[src/rtl/mem_arb_pkg.sv]
// Shared types for the unified I/D memory port arbiter: FSM encoding,
// port identifiers and the access-counter width.
package mem_arb_pkg;
  localparam int CNT_W = 4;

  typedef enum logic [1:0] {
    IDLE    = 2'b00,
    BUSY_IF = 2'b01,
    BUSY_DM = 2'b10
  } state_e;

  typedef enum logic {
    PORT_IF = 1'b0,
    PORT_DM = 1'b1
  } port_e;
endpackage

[src/rtl/mem_port_arbiter.sv]
// Single-port memory arbiter between fetch (IF) and load/store (DM) with a
// fixed-latency access counter. Define MEM_ARB_RR_EN for round-robin ties.
module mem_port_arbiter
  import mem_arb_pkg::*;
#(
  parameter int ADDR_W  = 32,
  parameter int DATA_W  = 32,
  parameter int MEM_LAT = 2
) (
  input  logic              clk,
  input  logic              rst_n,
  input  logic              if_req_i,
  input  logic [ADDR_W-1:0] if_addr_i,
  output logic [DATA_W-1:0] if_rdata_o,
  output logic              if_done_o,
  input  logic              dm_req_i,
  input  logic              dm_we_i,
  input  logic [ADDR_W-1:0] dm_addr_i,
  input  logic [DATA_W-1:0] dm_wdata_i,
  output logic [DATA_W-1:0] dm_rdata_o,
  output logic              dm_done_o,
  output logic              stall_if_o,
  output logic              stall_dm_o,
  output logic              mem_en_o,
  output logic              mem_we_o,
  output logic [ADDR_W-1:0] mem_addr_o,
  output logic [DATA_W-1:0] mem_wdata_o,
  input  logic [DATA_W-1:0] mem_rdata_i
);
  localparam logic [CNT_W-1:0] LAT = CNT_W'(MEM_LAT);

  state_e             state_q, state_d;
  logic [CNT_W-1:0]   cnt_q, cnt_d;
  logic [ADDR_W-1:0]  addr_q, addr_d;
  logic               we_q, we_d;
  logic [DATA_W-1:0]  wdata_q, wdata_d;
  logic               done, grant, tie_dm;
  port_e              gport;

`ifdef MEM_ARB_RR_EN
  port_e last_q;
  // Tie goes to whichever port was not granted most recently.
  assign tie_dm = (last_q == PORT_IF);
  always_ff @(posedge clk or negedge rst_n) begin
    if (!rst_n)     last_q <= PORT_IF;
    else if (grant) last_q <= gport;
  end
`else
  assign tie_dm = 1'b1;
`endif

  assign if_done_o = (state_q == BUSY_IF) && (cnt_q == LAT);
  assign dm_done_o = (state_q == BUSY_DM) && (cnt_q == LAT);
  assign done      = if_done_o | dm_done_o;

  always_comb begin
    state_d = state_q;
    cnt_d   = cnt_q;
    addr_d  = addr_q;
    we_d    = we_q;
    wdata_d = wdata_q;
    grant   = 1'b0;
    gport   = PORT_IF;
    case (state_q)
      IDLE: begin
        if (if_req_i && dm_req_i) begin
          grant = 1'b1;
          gport = tie_dm ? PORT_DM : PORT_IF;
        end else if (dm_req_i) begin
          grant = 1'b1;
          gport = PORT_DM;
        end else if (if_req_i) begin
          grant = 1'b1;
          gport = PORT_IF;
        end
      end
      // At the done edge only the other port may be granted, so a held
      // request cannot starve the opposite port.
      BUSY_IF: begin
        if (!done)         cnt_d = cnt_q + 1'b1;
        else if (dm_req_i) begin grant = 1'b1; gport = PORT_DM; end
        else               state_d = IDLE;
      end
      BUSY_DM: begin
        if (!done)         cnt_d = cnt_q + 1'b1;
        else if (if_req_i) begin grant = 1'b1; gport = PORT_IF; end
        else               state_d = IDLE;
      end
      default: state_d = IDLE;
    endcase
    if (grant) begin
      cnt_d = '0;
      if (gport == PORT_DM) begin
        state_d = BUSY_DM;
        addr_d  = dm_addr_i;
        we_d    = dm_we_i;
        wdata_d = dm_wdata_i;
      end else begin
        state_d = BUSY_IF;
        addr_d  = if_addr_i;
        we_d    = 1'b0;
        wdata_d = '0;
      end
    end
  end

  always_ff @(posedge clk or negedge rst_n) begin
    if (!rst_n) begin
      state_q <= IDLE;
      cnt_q   <= '0;
      addr_q  <= '0;
      we_q    <= 1'b0;
      wdata_q <= '0;
    end else begin
      state_q <= state_d;
      cnt_q   <= cnt_d;
      addr_q  <= addr_d;
      we_q    <= we_d;
      wdata_q <= wdata_d;
    end
  end

  assign mem_en_o    = (state_q != IDLE) && (cnt_q == '0);
  assign mem_we_o    = mem_en_o & we_q;
  assign mem_addr_o  = addr_q;
  assign mem_wdata_o = wdata_q;
  assign if_rdata_o  = if_done_o ? mem_rdata_i : '0;
  assign dm_rdata_o  = dm_done_o ? mem_rdata_i : '0;
  assign stall_if_o  = if_req_i & ~if_done_o;
  assign stall_dm_o  = dm_req_i & ~dm_done_o;
endmodule

[config.mk]
export PLATFORM = ihp-sg13g2
export DESIGN_NAME = mem_port_arbiter
export DESIGN_NICKNAME = d
export VERILOG_FILES = /design/src/rtl/mem_arb_pkg.sv /design/src/rtl/mem_port_arbiter.sv
export SDC_FILE = /design/constraint.sdc
export NUM_CORES = 1
export LEC_CHECK = 0
export BUFFER_PORTS_ARGS = -buffer_cell sg13g2_buf_2
export CORE_MARGIN = 24
export CORE_UTILIZATION = 25
export CTS_BUF_LIST = sg13g2_buf_16
export CTS_CLUSTER_DIAMETER = 80
export CTS_CLUSTER_SIZE = 4
export DETAILED_ROUTE_END_ITERATION = 7
export GPL_ROUTABILITY_DRIVEN = 0
export GPL_TIMING_DRIVEN = 0
export PLACE_DENSITY_LB_ADDON = 0.25
export SLEW_MARGIN = 20
export SYNTH_ARGS = -nofsm -noshare
export SYNTH_HDL_FRONTEND = slang
export SYNTH_SLANG_ARGS = --single-unit
[constraint.sdc]
create_clock -name clk -period 1.4 [get_ports clk]
set_input_delay 0.07 -clock clk [delete_from_list [all_inputs] [get_ports clk]]
set_output_delay 0.07 -clock clk [all_outputs]
set_load 0.1 [all_outputs]
==> results of run 1 <==
[layout by cell type (no fill, tap or decap), types with 2 or more instances in the layout]
cell and count:
nand4_1 34, buf_16 34, and2_1 56, buf_1 61, o21ai_1 67, nor3_2 5, buf_8 69, dlygate4sd3_1 28
xor2_1 3, inv_1 45, buf_4 22, dfrbpq_2 2, dfrbpq_1 69, nand2_1 2, nor2b_1 2, nand3_1 102
nor2_1 4, buf_2 213, and2_2 10
[registers in the layout (all words and copies together) (netlist names)]
name and cells:
cnt_q 4, mem_wdata_o 32, we_q 1, state_q 2, mem_addr_o 32
[final timing paths]
check / to
worst max-delay path: dm_rdata_o[17]
worst min-delay path: mem_wdata_o[21]$_DFFE_PN0P_
worst max register to register: mem_addr_o[2]$_DFFE_PN0P_
worst min register to register: mem_wdata_o[5]$_DFFE_PN0P_
max in group asynchronous: mem_wdata_o[8]$_DFFE_PN0P_
min in group asynchronous: mem_addr_o[18]$_DFFE_PN0P_
[per-stage QoR]
step	utilization	area [um2]	total power (W)	worst slack (ns)
after floorplan	-	7154	0.008916	0.03198
after global placement	0.3405	9567	0.01035	0.005194
after detailed placement	0.3536	9937	0.01050	-0.3688
after CTS	0.4269	12000	0.01332	0.001885
after global routing	0.4588	12890	0.01410	-0.04650
final	0.4588	12890	0.01352	0.08589
[kinds of logic after synthesis]
| logic type | synth area share |
|---|---|
| AOI/OAI and AO/OA | 0.08812 |
| xor gates and xnor gates | 0.008126 |
| buffers and inverters | 0.1196 |
| DFF | 0.4868 |
| and+or+nand+nor | 0.2974 |
[critical path, cell delays in order, from the launching register on]
cell      delay, ns
dfrbpq_2       0.19
nor3_2         0.14
nand2_2        0.10
nor3_2         0.10
buf_8          0.12
buf_8          0.08
buf_16         0.07
and2_1         0.10
buf_8          0.12
[layer usage]
layer   vias to the layer above  track usage  part of all wire  wire (um)
Metal1                     2386            -                 -          -
Metal2                     2086       0.1939              0.57      15630
Metal3                       90       0.1158              0.41      11360
Metal4                        2    0.0008341             0.020        540
Metal5                        -            0           0.00054         15
[where the power goes]
part / internal [W] / total (W) / switching (W)
registers: 0.00396 / 0.00424 / 0.000280
clock network: 0.00177 / 0.00252 / 0.000748
logic: 0.00199 / 0.00676 / 0.00478
total: 0.00771 / 0.0135 / 0.00581
[timing repair]
action                     in CTS  in global routing
resized for setup             111                 91
hold buffers                   25                  3
pin swaps                       6                 45
setup buffers                  10                 13
hold endpoints to repair       25                  3
setup endpoints to repair     128                128
[cell type report]
type,count,share of cell area
buffer,42,0.05925
clock buffer,17,0.05981
clock inverter,9,0.003800
inverter,37,0.01576
multi-input combinational,295,0.2201
sequential,71,0.2701
timing repair buffer,368,0.3712
[Yosys cell counts, types with 2 or more instances]
cell	count	area (um2)
nand3_1	102	925.3
dfrbpq_1	71	3478
o21ai_1	67	607.8
and2_1	66	598.8
inv_1	37	201.4
nand4_1	34	370.1
buf_1	21	152.4
buf_8	20	471.7
nor2_1	4	29.03
nor3_2	4	65.32
xor2_1	3	43.55
buf_4	2	29.03
nand2_1	2	14.52
nor2b_1	2	18.14
==> impl_metrics.py, run 1 <==
metrics = {
    "sta": {
        "report.final.slew_viol_count": 0,
        "period_needed_ns": 1.314,
        "clock_skew_ns": 0.007301,
        "slew_headroom": 0.8941,
        "tns_ns": 0,
        "worstMarginPinSlew_ns": 0.2656,
        "hold_ws_ns": 0.02657,
        "fin_crit_sh": 0.9386,
        "fmax_ghz": 0.7610,
        "fanout_violations": 1,
        "rsz0062_at_grt": "yes",
        "hold_violations": 0,
        "finalSetupViolations": 0,
    },
    "global_route": {
        "grt_max_degree": 17,
        "grt_pass1_wl_mm": 38.76,
        "grt_pass1_vias": 4833,
        "grt_overflow": 0,
        "grt_usage": 0.07546,
        "grt_antenna_before_repair": 0,
    },
    "power": {
        "cellPowerDensity_nw_per_um2": 1049,
        "power_leakage_nw": 1097,
        "vdd_ir_drop_max_uv": 13240,
    },
    "synthesis": {
        "ys_ff_latch": 71,
        "synth_fp_nets": 579,
        "ys.flop_type": "dfrbpq_1",
        "postSynthCellCount": 446,
        "syn_area_um2": 7145,
        "yosysWarnings": 1,
        "ys_seq_area_frac": 0.4868,
        "yosysUniqueCellTypes": 25,
        "syn_area_per_cell_um2": 16.02,
    },
    "clocking": {
        "clk_pin_slew_ns": 0.02,
        "cts-root-buf": "buf_16",
        "clk-insertion-delay-late_ns": 0.22,
        "cts_htree_levels": 4,
        "cts_buffers": 17,
        "clk_path_buf_depth": 2,
        "cts_tree": "built",
        "cts.sinks": 71,
    },
    "worst_setup_path": {
        "rrSetupSlack_ns": 0.09,
        "end_kind": "primary output",
        "crit_arrival_ns": 1.24,
        "reg2reg_from": "cnt_q[0]$_DFFE_PN0P_",
        "critical_path_required_ns": 1.33,
        "path_class": "flop to primary output",
        "cp-startpoint": "cnt_q[0]$_DFFE_PN0P_",
        "worstRegToRegCells": 9,
        "crit_path_start_kind": "flop",
        "crit_fanout": 8,
    },
    "hold_path": {
        "holdPathStages": 3,
        "worstHoldStart": "dm_wdata_i[21]",
        "min_path_type": "input pin to flop",
    },
    "drt": {
        "first_pass_iters": 4,
        "route.vias.total": 4564,
        "wl_per_cell_um": 32.84,
        "routed_wl_mm": 27.55,
        "ant_nets": 0,
        "drc_errors": 0,
        "viasPerCell": 5.440,
        "drt_iter0_drc": 205,
    },
    "cells_and_area": {
        "fin_cells": 839,
        "nNetsFinal": 965,
        "multiInputGateArea_um2": 2838,
        "register_area_um2": 3482,
        "final.fill_count": 1671,
        "drive_gt1_frac": 0.4291,
        "syn2layout_area_growth_pct": 80.45,
        "antenna_cells": 0,
    },
    "floorplanning": {
        "fp.dieArea_um2": 47110,
        "fp-row-count": 44,
        "initial_core_util": 0.2543,
        "nWellTaps": 0,
        "fp.dieW_um": 217.1,
        "die_h_um": 217.1,
        "ios": 267,
        "coreArea_um2": 28100,
    },
    "job": {
        "drv.max_cap_violation_count": 0,
    },
    "outcome": {
        "outcome": "finished with violations",
        "failed_checks": "max-fanout violations",
    },
    "placed_design": {
        "dp.cells": 763,
        "hpwlAfterDp_mm": 21.44,
        "io_buffer_count": 266,
    },
}
Note: power is estimated with default switching activity, not from simulation.
==> run 2: changes to the inputs <==
Clock period 1.4 ns to 1.15 ns, I/O delays scaled along.
==> impl_metrics.py, run 2 (synthesis results as in run 1) <==
metrics = {
    "outcome": {
        "outcome": "finished with violations",
        "failed_checks": "max-fanout violations, negative setup slack",
    },
    "clocking": {
        "clk-insertion-delay-late_ns": 0.22,
        "cts_htree_levels": 4,
        "cts.sinks": 71,
        "cts_tree": "built",
        "cts_buffers": 17,
        "clk_path_buf_depth": 2,
        "cts-root-buf": "buf_16",
        "clk_pin_slew_ns": 0.02,
    },
    "placed_design": {
        "post_dp_cell_area_um2": 10050,
        "io_buffer_count": 266,
        "dp.cells": 763,
        "dp_slack_ns": -0.6176,
        "hpwlAfterDp_mm": 21.52,
    },
    "sta": {
        "slew_headroom": 0.8960,
        "period_needed_ns": 1.287,
        "fanout_violations": 1,
        "clock_skew_ns": 0.003269,
        "hold_ws_ns": 0.02059,
        "rsz0062_at_grt": "yes",
        "fmax_ghz": 0.7773,
        "report.final.slew_viol_count": 0,
        "worstMarginPinSlew_ns": 0.2609,
        "fin_ws_ns": -0.1365,
        "finalSetupViolations": 137,
        "fin_crit_sh": 1.119,
        "hold_violations": 0,
    },
    "worst_setup_path": {
        "reg2reg_from": "cnt_q[0]$_DFFE_PN0P_",
        "end_kind": "primary output",
        "crit_arrival_ns": 1.23,
        "path_class": "flop to primary output",
        "crit_fanout": 8,
        "max_stage_delay_ns": 0.19,
        "critical_path_required_ns": 1.09,
        "cp_common_cell": "buf_16",
        "crit_path_start_kind": "flop",
        "r2r-end": "mem_addr_o[5]$_DFFE_PN0P_",
        "crit_slowest_cell": "dfrbpq_2",
        "worstRegToRegCells": 9,
        "cp_cell_sequence": "nor3_2, nand2_2, nor3_2, buf_8, buf_16, buf_16, and2_2, buf_16",
        "rrSetupSlack_ns": -0.11,
    },
    "drt": {
        "drc_errors": 0,
        "wl_metal2_mm": 16.76,
        "drt_iter0_drc": 244,
        "dr_wl_metal4_um": 812,
        "ant_nets": 0,
        "route.vias.total": 4770,
        "wl_per_cell_um": 34.11,
        "first_pass_iters": 4,
        "wl_metal3_mm": 11.86,
        "viasPerCell": 5.527,
        "routed_wl_mm": 29.44,
    },
    "floorplanning": {
        "die_h_um": 217.1,
        "initial_core_util": 0.2543,
        "nWellTaps": 0,
        "coreArea_um2": 28100,
        "fp-row-count": 44,
        "fp.dieArea_um2": 47110,
        "fp.dieW_um": 217.1,
        "ios": 267,
    },
    "cells_and_area": {
        "final_common_cell": "buf_2",
        "nNetsFinal": 989,
        "drive_gt1_frac": 0.5214,
        "final_cell_mix": "buf_2 (217), nand3_1 (102), buf_16 (78), buf_8 (71), o21ai_1 (67)",
        "antenna_cells": 0,
        "syn2layout_area_growth_pct": 106.8,
        "fin_area_um2": 14770,
        "fin_cells": 863,
        "final_core_util": 0.5258,
    },
    "global_route": {
        "grt_max_degree": 17,
        "grt_overflow": 0,
        "grt_usage": 0.08138,
        "grt_antenna_before_repair": 0,
        "grt_pass1_vias": 5124,
        "grt_pass1_wl_mm": 41.80,
    },
    "job": {
        "drv.max_cap_violation_count": 0,
    },
    "hold_path": {
        "min_path_type": "input pin to flop",
        "hold_end": "mem_wdata_o[21]$_DFFE_PN0P_",
        "holdPathStages": 3,
        "worstHoldStart": "dm_wdata_i[21]",
    },
    "power": {
        "power_leakage_nw": 1046,
        "cellPowerDensity_nw_per_um2": 1216,
        "vdd_ir_drop_max_uv": 9267,
    },
}
## run 2: cell types whose count changed in the layout (fill, tap and decap cells not counted), moves of 4 or more
| cell | before | now |
|---|---|---|
| and2_1 | 56 | 8 |
| and2_2 | 10 | 58 |
| buf_1 | 61 | 51 |
| buf_16 | 34 | 78 |
| buf_2 | 213 | 217 |
| buf_4 | 22 | 7 |
## run 2: final cells by class
type	instances	area, um2
Buffer	40	963.4
Inverter	37	203.2
Multi-Input combinational cell	295	2941
Clock inverter	9	48.99
Fill cell	1515	13330
Clock buffer	17	771.1
Timing Repair Buffer	394	6359
Sequential cell	71	3487
## run 2: worst max-delay path by stage
stage	start	to	slack (ns)	cells past startpoint
2_1_floorplan	cnt_q[2]$_DFFE_PN0P_	mem_we_o	-0.19	3
6_report	cnt_q[2]$_DFFE_PN0P_	dm_rdata_o[23]	-0.14	8
3_5_place_dp	cnt_q[2]$_DFFE_PN0P_	mem_wdata_o[30]$_DFFE_PN0P_	-0.62	8
5_1_grt	cnt_q[2]$_DFFE_PN0P_	dm_rdata_o[23]	-0.25	8
3_3_place_gp	cnt_q[3]$_DFFE_PN0P_	dm_rdata_o[25]	-0.22	6
4_1_cts	cnt_q[2]$_DFFE_PN0P_	if_rdata_o[22]	-0.14	8
## run 2: per-layer routing
metal,vias up,part of all wire,track usage
Metal1,2432,-,-
Metal2,2232,0.57,0.2118
Metal3,104,0.40,0.1213
Metal4,2,0.028,0.002873
Metal5,-,0.00034,0
## run 2: per-stage QoR
stage / total power [W] / TNS, ns
final: 0.01797 / -12.07
after global placement: 0.01262 / -25.23
after detailed placement: 0.01282 / -49.04
after global routing: 0.01868 / -25.58
after floorplan: 0.01088 / -0.2849
after CTS: 0.01773 / -11.88
## run 2: worst max-delay path, delay by kind of cell, from the launching register on
family | cells | cell delay (ns)
DFF | 1 | 0.19
buffers and inverters | 4 | 0.35
and+or+nand+nor | 4 | 0.46
## run 2: timing repair
item                                   4_1_cts  5_1_grt
pin swaps                                   80       25
endpoints found under the hold margin       27        0
setup endpoints to repair                  137      140
resized for setup                          297       38
setup buffers                               40       15
hold buffers                                27        0
## run 2: power by group
group          total (W)  switching [W]  internal, W
combinational    0.00972        0.00611      0.00361
sequential       0.00518       0.000357      0.00483
clock            0.00306       0.000910      0.00215
total             0.0180        0.00738       0.0106
==> run 3: changes to the inputs <==
Settings changed: ABC_AREA set to 1.
Clock period 1.15 ns to 1.3 ns, I/O delays scaled along.
==> impl_metrics.py, run 3 <==
metrics = {
    "outcome": {
        "outcome": "finished with violations",
        "failed_checks": "max-fanout violations",
    },
    "sta": {
        "report.final.slew_viol_count": 0,
        "rsz0062_at_grt": "yes",
        "worstMarginPinSlew_ns": 0.2471,
        "hold_violations": 0,
        "slew_headroom": 0.9015,
        "fanout_violations": 1,
        "finalSetupViolations": 0,
        "fmax_ghz": 0.7835,
        "clock_skew_ns": 0.009078,
        "period_needed_ns": 1.276,
        "fin_crit_sh": 0.9817,
    },
    "cells_and_area": {
        "fin_cells": 915,
        "final.fill_count": 1621,
        "fin_area_um2": 13180,
        "final_common_cell": "buf_2",
        "drive_gt1_frac": 0.5148,
        "nNetsFinal": 1041,
        "syn2layout_area_growth_pct": 86.01,
        "antenna_cells": 0,
        "final_cell_mix": "buf_2 (221), nand2_1 (124), nand2_2 (81), inv_1 (80), dfrbpq_1 (68)",
    },
    "synthesis": {
        "synth.most_common_cell": "nand2_1",
        "ys.flop_type": "dfrbpq_1",
        "yosysUniqueCellTypes": 20,
        "synth_area_leaders": "dfrbpq_1 (49%), nand2_1 (21%), nor2_1 (7.6%)",
        "yosysWarnings": 1,
        "syn_area_per_cell_um2": 13.12,
        "ys_ff_latch": 71,
        "synth.top_cell.area_share": 0.4910,
        "postSynthCellCount": 540,
        "synthTopCellsByCount": "nand2_1 (204), nor2_1 (74), dfrbpq_1 (71), inv_1 (71), nand3_1 (37)",
        "synth.largest_area_cell": "dfrbpq_1",
        "syn_area_um2": 7083,
        "synth_fp_nets": 673,
        "ys_seq_area_frac": 0.4910,
    },
    "worst_setup_path": {
        "crit_slowest_cell": "dfrbpq_2",
        "path_class": "flop to primary output",
        "cp_cell_sequence": "inv_1, nor2_1, nand3_1, buf_4, buf_1, buf_8, nor2_1, buf_8",
        "crit_buf_inv": 5,
        "max_stage_delay_ns": 0.21,
        "path_delay_family": "buffers and inverters",
        "crit_fanout": 8,
        "end_kind": "primary output",
        "critical_path_required_ns": 1.24,
        "crit_path_start_kind": "flop",
        "crit_arrival_ns": 1.21,
    },
    "global_route": {
        "grt_max_degree": 17,
        "grt_pass1_wl_mm": 36.56,
        "grt_usage": 0.07132,
        "grt_antenna_before_repair": 0,
        "grt_use_metal3": 0.1247,
        "grt_overflow": 0,
        "grt.busiest_layer": "Metal2",
        "globalRoutemetal4Util": 0,
        "grt_pass1_vias": 4633,
        "metal2_usage": 0.1642,
    },
    "clocking": {
        "clk-insertion-delay-late_ns": 0.21,
        "clk_path_buf_depth": 2,
        "cts_htree_levels": 4,
        "cts-root-buf": "buf_16",
        "cts_tree": "built",
        "cts_buffers": 17,
        "clk_pin_slew_ns": 0.02,
        "cts.sinks": 71,
    },
    "floorplanning": {
        "coreArea_um2": 27310,
        "fp.dieArea_um2": 46800,
        "initial_core_util": 0.2594,
        "fp-row-count": 43,
        "fp.dieW_um": 216.3,
        "nWellTaps": 0,
        "die_h_um": 216.3,
        "ios": 267,
    },
    "drt": {
        "ant_nets": 0,
        "routed_wl_mm": 27.05,
        "wl_per_cell_um": 29.57,
        "viasPerCell": 4.916,
        "first_pass_iters": 4,
        "route.vias.total": 4498,
        "drt_iter0_drc": 234,
        "drc_errors": 0,
    },
    "job": {
        "drv.max_cap_violation_count": 0,
    },
    "power": {
        "vdd_ir_drop_max_uv": 105900,
        "cellPowerDensity_nw_per_um2": 1178,
        "power_leakage_nw": 1023,
        "total_power_w": 0.01552,
    },
    "placed_design": {
        "hpwlAfterDp_mm": 21.09,
        "post_dp_cell_area_um2": 9807,
        "dp.cells": 847,
        "io_buffer_count": 265,
    },
    "hold_path": {
        "min_path_type": "input pin to flop",
    },
}
## run 3: changes by cell type after synthesis, sizes merged, moves of 34 or more
cell	before	now
nor2	4	76
nand3	102	37
and2	66	1
nand2	3	205
inv	37	74
o21ai	67	33
## run 3: cells by family (layout without fill, tap and decap cells)
kind of cell | Yosys count | in the layout | synth area share
buffers and inverters | 107 | 482 | 0.1145
XOR/XNOR | 1 | 1 | 0.002049
AND/OR/NAND/NOR | 328 | 328 | 0.3502
flip-flops | 71 | 71 | 0.4910
AO/OA/AOI/OAI | 33 | 33 | 0.04226
## run 3: metrics by stage
step                worst slack, ns  hold WS [ns]    util  setup TNS (ns)
global placement            0.02202        0.2295  0.3480               0
CTS                        -0.03725     0.0005529  0.4205        -0.07138
finish                      0.02374       0.01588  0.4825               0
detailed placement          -0.4311        0.2346  0.3591          -21.35
global route                -0.1089      0.001020  0.4825          -1.585
floorplan                  0.009771        0.1620       -               0
## run 3: layout make-up
cell class	count	area [um2]	area share
buffer	33	645.9	0.04902
clock buffer	17	771.1	0.05852
clock inverter	9	48.99	0.003718
inverter	74	422.8	0.03208
multi-input combinational	362	3266	0.2479
sequential	71	3484	0.2644
timing repair buffer	349	4538	0.3444
## run 3: what timing repair did
| action | 4_1_cts | 5_1_grt |
|---|---|---|
| setup endpoints to repair | 119 | 114 |
| hold buffers | 13 | 13 |
| pin swaps | 1 | 3 |
| hold endpoints to repair | 13 | 13 |
| setup buffers | 2 | 14 |
| resized for setup | 114 | 217 |
## run 3: metal layers
layer	vias to the layer above	routed length (um)
Metal1	2426	-
Metal5	-	0
Metal2	2011	14010
Metal4	0	520
Metal3	61	12530
## run 3: power breakdown
group          switching (W)  internal [W]
Sequential          0.000299       0.00427
Combinational        0.00551       0.00275
Clock               0.000786       0.00190
Total                0.00660       0.00892
## run 3: worst min-delay path: stages
cell and delay (ns):
buf_2 0.06, nand2_2 0.03, o21ai_1 0.04
## run 3: worst paths after layout
| kind | startpoint | end | slack [ns] | cells past startpoint |
|---|---|---|---|---|
| max | state_q[0]$_DFFE_PN0P_ | if_rdata_o[2] | 0.02 | 8 |
| min | dm_wdata_i[3] | mem_wdata_o[3]$_DFFE_PN0P_ | 0.02 | 3 |
| max reg2reg | state_q[0]$_DFFE_PN0P_ | mem_addr_o[7]$_DFFE_PN0P_ | 0.07 | 14 |
| min reg2reg | mem_addr_o[17]$_DFFE_PN0P_ | mem_addr_o[17]$_DFFE_PN0P_ | 0.29 | 2 |
| max in group asynchronous | rst_n | mem_wdata_o[27]$_DFFE_PN0P_ | 0.48 | 5 |
| min in group asynchronous | rst_n | mem_wdata_o[7]$_DFFE_PN0P_ | 0.38 | 3 |
